===== src/rtl/mips_multicycle_core.sv =====
// Multicycle MIPS-subset core: six-state FSM over one shared
// ready-handshaked memory port, with a one-cycle retire strobe.
module mips_multicycle_core #(
   parameter logic [31:0] RESET_PC        = 32'h0000_0000,
   parameter bit          TRAP_ON_ILLEGAL = 1'b1
) (
   input  logic        clk,
   input  logic        rst_n,
   output logic        mem_req,
   output logic        mem_we,
   output logic [31:0] mem_addr,
   output logic [31:0] mem_wdata,
   input  logic [31:0] mem_rdata,
   input  logic        mem_ready,
   output logic        retire_valid,
   output logic [31:0] retire_pc,
   output logic [31:0] retire_instr,
   output logic        trapped
);

   typedef enum logic [2:0] {
      S_FETCH,
      S_DECODE,
      S_EXEC,
      S_MEM,
      S_WB,
      S_TRAP
   } state_t;

   state_t state, state_n;

   logic [31:0] pc, pc_n;
   logic [31:0] ipc, ipc_n;
   logic [31:0] ir, ir_n;
   logic [31:0] a, a_n;
   logic [31:0] b, b_n;
   logic [31:0] alu_out, alu_n;
   logic [31:0] mdr, mdr_n;

   logic        req_n, we_n, ret_n, trap_n;
   logic [31:0] addr_n, wdata_n, rpc_n, rinstr_n;

   logic [31:0] regs [32];
   logic        rf_we;
   logic [4:0]  rf_waddr;
   logic [31:0] rf_wdata;

   logic [5:0]  op, funct;
   logic [4:0]  rs, rt, rd;
   logic [31:0] simm, src_b, alu_res;
   logic [31:0] rs_val, rt_val, pc_br, pc_j;
   logic        is_r, is_lw, is_sw, is_beq, is_addi, is_j, legal;

   logic        go_fetch, do_retire;
   logic [31:0] fetch_pc;

   assign op    = ir[31:26];
   assign rs    = ir[25:21];
   assign rt    = ir[20:16];
   assign rd    = ir[15:11];
   assign funct = ir[5:0];
   assign simm  = {{16{ir[15]}}, ir[15:0]};

   assign rs_val = (rs == 5'd0) ? 32'd0 : regs[rs];
   assign rt_val = (rt == 5'd0) ? 32'd0 : regs[rt];
   assign pc_br  = pc + {simm[29:0], 2'b00};
   assign pc_j   = {pc[31:28], ir[25:0], 2'b00};

   always_comb begin
      is_r    = (op == 6'h00) &&
                (funct == 6'h20 || funct == 6'h22 ||
                 funct == 6'h24 || funct == 6'h25 ||
                 funct == 6'h2A);
      is_lw   = (op == 6'h23);
      is_sw   = (op == 6'h2B);
      is_beq  = (op == 6'h04);
      is_addi = (op == 6'h08);
      is_j    = (op == 6'h02);
      legal   = is_r | is_lw | is_sw | is_beq | is_addi | is_j;
   end

   always_comb begin
      src_b   = is_r ? b : simm;
      alu_res = a + src_b;
      if (is_r) begin
         case (funct)
            6'h22:   alu_res = a - b;
            6'h24:   alu_res = a & b;
            6'h25:   alu_res = a | b;
            6'h2A:   alu_res = {31'd0, $signed(a) < $signed(b)};
            default: alu_res = a + b;
         endcase
      end
   end

   always_comb begin
      state_n   = state;
      pc_n      = pc;
      ipc_n     = ipc;
      ir_n      = ir;
      a_n       = a;
      b_n       = b;
      alu_n     = alu_out;
      mdr_n     = mdr;
      req_n     = mem_req;
      we_n      = mem_we;
      addr_n    = mem_addr;
      wdata_n   = mem_wdata;
      ret_n     = 1'b0;
      rpc_n     = retire_pc;
      rinstr_n  = retire_instr;
      trap_n    = trapped;
      go_fetch  = 1'b0;
      do_retire = 1'b0;
      fetch_pc  = pc;
      rf_we     = 1'b0;
      rf_waddr  = is_r ? rd : rt;
      rf_wdata  = is_lw ? mdr : alu_out;

      case (state)
         S_FETCH: begin
            if (!mem_req) begin
               req_n  = 1'b1;
               we_n   = 1'b0;
               addr_n = pc;
            end else if (mem_ready) begin
               ir_n    = mem_rdata;
               ipc_n   = pc;
               pc_n    = pc + 32'd4;
               req_n   = 1'b0;
               state_n = S_DECODE;
            end
         end
         S_DECODE: begin
            a_n = rs_val;
            b_n = rt_val;
            if (is_j) begin
               pc_n      = pc_j;
               fetch_pc  = pc_j;
               go_fetch  = 1'b1;
               do_retire = 1'b1;
            end else if (!legal) begin
               if (TRAP_ON_ILLEGAL) begin
                  state_n = S_TRAP;
                  trap_n  = 1'b1;
               end else begin
                  go_fetch  = 1'b1;
                  do_retire = 1'b1;
               end
            end else begin
               state_n = S_EXEC;
            end
         end
         S_EXEC: begin
            alu_n = alu_res;
            if (is_beq) begin
               if (a == b) begin
                  pc_n     = pc_br;
                  fetch_pc = pc_br;
               end
               go_fetch  = 1'b1;
               do_retire = 1'b1;
            end else if (is_lw || is_sw) begin
               // alignment is resolved here so no bad address is issued
               if (alu_res[1:0] != 2'b00) begin
                  if (TRAP_ON_ILLEGAL) begin
                     state_n = S_TRAP;
                     trap_n  = 1'b1;
                  end else begin
                     go_fetch  = 1'b1;
                     do_retire = 1'b1;
                  end
               end else begin
                  state_n = S_MEM;
                  req_n   = 1'b1;
                  we_n    = is_sw;
                  addr_n  = alu_res;
                  wdata_n = b;
               end
            end else begin
               state_n = S_WB;
            end
         end
         S_MEM: begin
            if (mem_ready) begin
               if (is_sw) begin
                  go_fetch  = 1'b1;
                  do_retire = 1'b1;
               end else begin
                  mdr_n   = mem_rdata;
                  req_n   = 1'b0;
                  we_n    = 1'b0;
                  state_n = S_WB;
               end
            end
         end
         S_WB: begin
            rf_we     = 1'b1;
            go_fetch  = 1'b1;
            do_retire = 1'b1;
         end
         S_TRAP: begin
            req_n = 1'b0;
            we_n  = 1'b0;
         end
         default: begin
            state_n = S_FETCH;
         end
      endcase

      // next fetch is requested on the same edge to keep CPI minimal
      if (go_fetch) begin
         state_n = S_FETCH;
         req_n   = 1'b1;
         we_n    = 1'b0;
         addr_n  = fetch_pc;
      end
      if (do_retire) begin
         ret_n    = 1'b1;
         rpc_n    = ipc;
         rinstr_n = ir;
      end
   end

   always_ff @(posedge clk or negedge rst_n) begin
      if (!rst_n) begin
         state <= S_FETCH;
      end else begin
         state <= state_n;
      end
   end

   always_ff @(posedge clk or negedge rst_n) begin
      if (!rst_n) begin
         pc           <= RESET_PC;
         ipc          <= 32'd0;
         ir           <= 32'd0;
         a            <= 32'd0;
         b            <= 32'd0;
         alu_out      <= 32'd0;
         mdr          <= 32'd0;
         mem_req      <= 1'b0;
         mem_we       <= 1'b0;
         mem_addr     <= RESET_PC;
         mem_wdata    <= 32'd0;
         retire_valid <= 1'b0;
         retire_pc    <= 32'd0;
         retire_instr <= 32'd0;
         trapped      <= 1'b0;
      end else begin
         pc           <= pc_n;
         ipc          <= ipc_n;
         ir           <= ir_n;
         a            <= a_n;
         b            <= b_n;
         alu_out      <= alu_n;
         mdr          <= mdr_n;
         mem_req      <= req_n;
         mem_we       <= we_n;
         mem_addr     <= addr_n;
         mem_wdata    <= wdata_n;
         retire_valid <= ret_n;
         retire_pc    <= rpc_n;
         retire_instr <= rinstr_n;
         trapped      <= trap_n;
      end
   end

   always_ff @(posedge clk or negedge rst_n) begin
      if (!rst_n) begin
         for (int i = 0; i < 32; i++) begin
            regs[i] <= 32'd0;
         end
      end else if (rf_we && rf_waddr != 5'd0) begin
         regs[rf_waddr] <= rf_wdata;
      end
   end

endmodule


===== config.mk =====
export PLATFORM = asap7
export DESIGN_NAME = mips_multicycle_core
export DESIGN_NICKNAME = d
export VERILOG_FILES = /design/src/rtl/mips_multicycle_core.sv
export SDC_FILE = /design/constraint.sdc
export NUM_CORES = 2
export LEC_CHECK = 0
export BUFFER_PORTS_ARGS = -buffer_cell BUFx2_ASAP7_75t_R
export CAP_MARGIN = 20
export CORE_AREA = 1.2 1.2 67.7 67.9
export CORNER = TC
export CTS_CLUSTER_SIZE = 12
export DETAILED_ROUTE_END_ITERATION = 8
export DIE_AREA = 0 0 68.9 69.1
export GPL_ROUTABILITY_DRIVEN = 0
export PLACE_DENSITY = 0.52
export SETUP_SLACK_MARGIN = 10.0
export SYNTH_ARGS = -nofsm -noshare
export SYNTH_HDL_FRONTEND = slang
export SYNTH_SLANG_ARGS = --single-unit

===== constraint.sdc =====
# times in ps, capacitances in fF
create_clock -name clk -period 1890 [get_ports clk]
set_clock_uncertainty 5 [all_clocks]
set_input_delay 567 -clock clk [delete_from_list [all_inputs] [get_ports clk]]
set_output_delay 567 -clock clk [all_outputs]
set_load 0.5 [all_outputs]

* After elaboration in Yosys (flattened, before gate mapping) *
Cells that the tools add are included.

word-level totals
  flip-flop bits (word level) = 1383
  input port bits = 35
  output and inout port bits = 132
  logic and storage cells = 200

operators by class
  add/subtract/negate cells = 5
  $lt $le $gt $ge = 5
  equal/unequal tests = 33
  mux-type cells = 68
  bitwise logic cells = 13
  reductions and logical operators = 28

operators with widths
  operator               count
  $bwmux 1024            1
  $mux 32                19
  $bmux 32 s5            2
  $demux 32 s5           1
  $pmux 32 s2            2
  $pmux 32 s4            1
  $add 32x32->32         3
  $pmux 32 s3            1
  $eq 6x6->1 const B     7
  $add 32x3->32 const B  1
  $and 32x32->32         1
  $eq 32x32->1           1
  $lt 32x32->1           1
  $or 32x32->32          1
  $sub 32x32->32         1
  $mux 3                 10
  $mux 28                1
  $ne 3x3->1 const B     9
  $mux 1                 24
  $ge 6x6->1 const B     3
  $not 5->6              3
  $pmux 3 s5             1
  $ne 2x2->1 const B     7
  $reduce_and 7->1       2
  other kinds (26)       49

* Logic depth before layout (Yosys ltp) *
  depth after elaboration = 15
  depth in mapped cells = 26
  gate-level depth less buffers = 22

* Least setup slack after synthesis *
No wires, ideal clock.

  kind = in2reg
  start point = input port mem_ready
  end point = register mem_addr[26]
  arrival = 829.3 ps
  setup slack = 1027.2 ps
  cell stages on the path = 10
  buffers on the path = 4
  cell sequence = AND4x1 -> OR3x1 -> BUFx2 -> NOR2x1 -> INVx1 -> BUFx2 -> BUFx2 -> BUFx2 -> AOI21x1 -> AOI22x1

between the ends
  longest elaborated chain between the ends = 4
  elaborated cells on any way between the ends = 9
  classes of those cells = 4 x eq/ne; 3 x mux; 2 x reduce/logical

ends and longest elaborated chain
  element                                                           line  source
  start, declared                                                   14    input logic mem_ready,
  $mux 1 (*)                                                        185   if (mem_ready) begin
  $pmux 1 s4 (*)                                                    120   case (state)
  $ne 3x3->1 (no source line) or $reduce_bool 3->1 (tied branches)  n/a
  $reduce_and 5->1 (no source line)                                 n/a
  end signal, assigned                                              260   mem_addr <= addr_n;
  end, declared                                                     11    output logic [31:0] mem_addr,

Every way passes the cells marked *; elsewhere a longest branch is shown, timed or not.
A chain may end at the register's enable or synchronous reset.

* Final worst setup path *
  start point = register a[2]
  end point = register mem_addr[28]

between the ends
  longest elaborated chain between the ends = 8
  elaborated cells on any way between the ends = 18
  classes of those cells = 3 x add/sub; 1 x order compare; 2 x eq/ne; 10 x mux; 2 x reduce/logical

ends and longest elaborated chain
  element                                           line    source
  start, declared                                   35      logic [31:0] a, a_n;
  start signal, assigned                            254     a <= a_n;
  $add 32x32->32 or $sub 32x32->32 (tied branches)  91, 87
  $pmux 32 s4                                       86      case (funct)
  $mux 32                                           85      if (is_r) begin
  $mux 32                                           165     if (alu_res[1:0] != 2'b00) begin
  $mux 32                                           163     end else if (is_lw || is_sw) begin
  $mux 32                                           156     if (is_beq) begin
  $pmux 32 s2                                       120
  $mux 32                                           212     if (go_fetch) begin

Parallel ways exist; a longest one is shown, timed or not. The select of a mux whose other input is x is not followed.

==> results.sh <==
export IMPL_outcome="finished, violations left"
export IMPL_violations="slew limit"
export IMPL_cts_buffer_depth=4
export IMPL_startpoint_type="register"
export IMPL_max_stage_delay_ps=94
export IMPL_wl_mm=45.54
export IMPL_final_setup_worst_slack_ps=914.5
export IMPL_dieArea_sq_mm=0.004761
export IMPL_remaining_drc_errors=0
export IMPL_synth_warning_count=1
export IMPL_min_period_ps=975.5
export IMPL_cts_root_buf="BUFx16f"
export IMPL_end_kind="register"
export IMPL_cts_resized=0
export IMPL_max_freq_mhz=1025
export IMPL_maxSlewViolCount=27
export IMPL_port_buffers=166
export IMPL_vias=105300
export IMPL_ys_flop_type="DFFASRHQNx1"
export IMPL_slew_headroom=-0.02012
export IMPL_drt_iter0_markers=2635
export IMPL_netlist_area_sq_mm=0.001320
export IMPL_n_antenna_cell=0
export IMPL_dp_hpwl_mm=27.99
export IMPL_tritoncts="done"
export IMPL_rsz0062_at_grt="no"
export IMPL_overflow=0
export IMPL_worst_slew_pin_slew_ps=326.4
export IMPL_cts_sinks=1351
export IMPL_internal_power_mw=3.111
export IMPL_die_h_um=69.10
export IMPL_ios=167
export IMPL_firstDrtPassIters=4
export IMPL_synth_yosys_seq_area_share=0.3881
export IMPL_wl_per_cell_um=3.863
export IMPL_insertion_delay_ps=130
export IMPL_dp_slack_ps=831.1
export IMPL_finalHoldViolations=0
export IMPL_core_area_sq_mm=0.004412
export IMPL_combPwrFrac=0.583
export IMPL_crit_top_cell="AO21x1"
export IMPL_finalCritPeriodShare=0.5162
export IMPL_postCtsSetupBuffers=0
export IMPL_cp_required_ps=1988
export IMPL_tns_ps=0
export IMPL_power_leakage_nw=1072
export IMPL_dr_wl_m3_mm=22.40
export IMPL_via_per_inst=8.931
export IMPL_fillCellCount=20920
export IMPL_worst_endpoint_arrival_ps=1074
export IMPL_power_density_mw_per_mm2=3870
export IMPL_h_tree_depth=4
export IMPL_p_switching_mw=2.396
export IMPL_dieWidth_um=68.90
export IMPL_async_flop_share=1.000
export IMPL_syn_avg_cell_area_sq_um=0.1297
export IMPL_synthToLayoutAreaGrowth_pct=7.835
export IMPL_cts_hold_buf=0
export IMPL_synthCells=10170
export IMPL_grt_max_degree=143
export IMPL_layout_commonest_cell="AO21x1"
export IMPL_path_class="reg -> reg"
export IMPL_setup_viol=0
export IMPL_hold_path_class="reg -> reg"
export IMPL_grt_usage=0.1094
export IMPL_ant_nets=0
export IMPL_grt_pass1_wl_mm=61.89
export IMPL_ir_drop_mv=1.679
export IMPL_worstPathMaxFanout=34
export IMPL_drive_gt1_frac=0.2316
export IMPL_clkSlewWorstSetupHoldPaths_ps=12
export IMPL_cp_slowest_cell="DFFASRHQNx1"
export IMPL_initial_core_util=0.2991
export IMPL_final_cell_mix="AO21x1, DFFASRHQNx1, TIEHIx1"
export IMPL_clockPowerShare=0.192
export IMPL_grt_pass1_vias=85000
export IMPL_p_sw_frac=0.4350
export IMPL_nets=11080
export IMPL_m2Wirelength_mm=17.20
export IMPL_pwr_share_seq=0.225
export IMPL_cts_buffers=134
export IMPL_drv_cap=0
export IMPL_num_rows=246
export IMPL_ys_ff_latch=1351
export IMPL_route_m4_wl_mm=4.993
export IMPL_crit_path_cell_trace="INVx1, AO22x1, OA21x2, OA21x2, AO21x1, AO21x1, AO21x1, AO21x1, AO21x1, AND4x1, NOR2x1, FAx1, OR4x1, OA222x2, AND3x1, AO21x1, AND3x1, BUFx3, OR2x2, NAND2x1, BUFx3, AO221x1, OA22x2"
export IMPL_synthDistinctLibCells=48
## worst paths after layout
kind,from,to,slack (ps),cells after the start
worst min register to register,trapped$_DFFE_PN0P_,trapped$_DFFE_PN0P_,52,1
min in group asynchronous,rst_n,regs[627]$_DFFE_PN0P_,453,1
worst max register to register,a[2]$_DFFE_PN0P_,mem_addr[28]$_DFFE_PN0P_,914,23
max in group asynchronous,rst_n,mdr[11]$_DFFE_PN0P_,1042,3
worst min-delay path,trapped$_DFFE_PN0P_,trapped$_DFFE_PN0P_,52,1
worst max-delay path,a[2]$_DFFE_PN0P_,mem_addr[28]$_DFFE_PN0P_,914,23
## power by group through the flow
stage / registers [mW] / logic [mW] / clock network (mW)
floorplan: 1.14 / 2.68 / 0
CTS: 1.23 / 3.15 / 1.06
global route: 1.25 / 3.32 / 1.09
global placement: 1.25 / 3.14 / 0
detailed placement: 1.24 / 3.15 / 0
finish: 1.24 / 3.21 / 1.06
## registers in the layout (all words and copies together) (netlist names)
register,cells
mem_addr,32
regs,992
ipc,32
alu_out,32
a,32
mem_req,1
retire_pc,32
state,3
retire_valid,1
trapped,1
mdr,32
mem_we,1
pc,32
ir,32
b,32
mem_wdata,32
retire_instr,32
## critical path: cells and delay by family, from the launching register on
kind	cells	cell delay, ps
flops	1	94
simple gates	7	253
fa+ha+maj	1	33
buf+inv	3	149
compound gates	12	398
## synth_stat cells (12+ instances only)
cell type	count	share of area
BUFx2	982	0.054
NOR2x1	1138	0.075
AO221x1	43	0.0048
AO21x1	1529	0.10
OR5x1	15	0.0013
AND3x1	150	0.0099
OR2x2	100	0.0066
MAJx2	57	0.0057
OA21x2	377	0.029
AOI21x1	106	0.0094
NAND2x1	1029	0.068
AND2x2	249	0.017
AO32x1	84	0.0074
DFFASRHQNx1	1351	0.39
AO22x1	23	0.0023
OA222x2	12	0.0016
OA31x2	21	0.0035
AOI211x1	22	0.0029
OAI22x1	95	0.010
OR3x1	578	0.038
OA22x2	34	0.0038
AO31x2	13	0.0023
OAI21x1	89	0.0079
XNOR2x2	123	0.015
OA211x2	996	0.088
AOI221x1	12	0.0019
XOR2x2	28	0.0034
OR4x1	51	0.0039
INVx1	746	0.025
AND4x1	54	0.0042
## kinds of logic (layout without fill, tap and decap cells)
logic type | count (synthesis) | after routing | share of synthesized area
AO/OA/AOI/OAI | 3482 | 3482 | 0.2802
XOR/XNOR | 151 | 151 | 0.01835
adder cells (fa/ha/maj) | 64 | 64 | 0.006750
buffers and inverters | 1737 | 1263 | 0.07964
flip-flops | 1351 | 1351 | 0.3881
other | 1 | 1351 | 0.00003314
AND/OR/NAND/NOR | 3386 | 3386 | 0.2269
## stage by stage
step | power, mW | cell area [sq um] | utilization | std cells | hold WS, ps
final | 5.508 | 1423 | 0.3226 | 11790 | 52.41
after global routing | 5.661 | 1423 | 0.3226 | 11790 | 54.83
after CTS | 5.450 | 1421 | 0.3221 | 11780 | 52.55
after detailed placement | 4.392 | 1362 | 0.3086 | 11640 | 52.45
after global placement | 4.391 | 1361 | 0.3086 | 11640 | 51.65
after floorplan | 3.820 | 1379 | - | 11520 | 48.67
## routing by layer
layer / share of wire / global-route usage / vias up
M1: - / - / 35280
M2: 0.38 / 0.2611 / 62190
M3: 0.49 / 0.2268 / 7200
M4: 0.11 / 0.02856 / 600
M5: 0.020 / 0.01484 / 7
M6: 0.00018 / 0.0001167 / 8
M7: 0.00051 / 0.0004706 / -
## final cells by class
class	instances	area, sq um	share of cell area
Sequential cell	1351	512.1	0.3599
Tie cell	1351	59.09	0.04152
Clock buffer	138	58.38	0.04102
Timing Repair Buffer	371	35.27	0.02478
Inverter	748	33.18	0.02332
Tap cell	740	21.58	0.01516
Multi-Input combinational cell	7083	702.4	0.4936
Clock inverter	6	1.050	0.0007376
(Power assumes the default switching activity.)
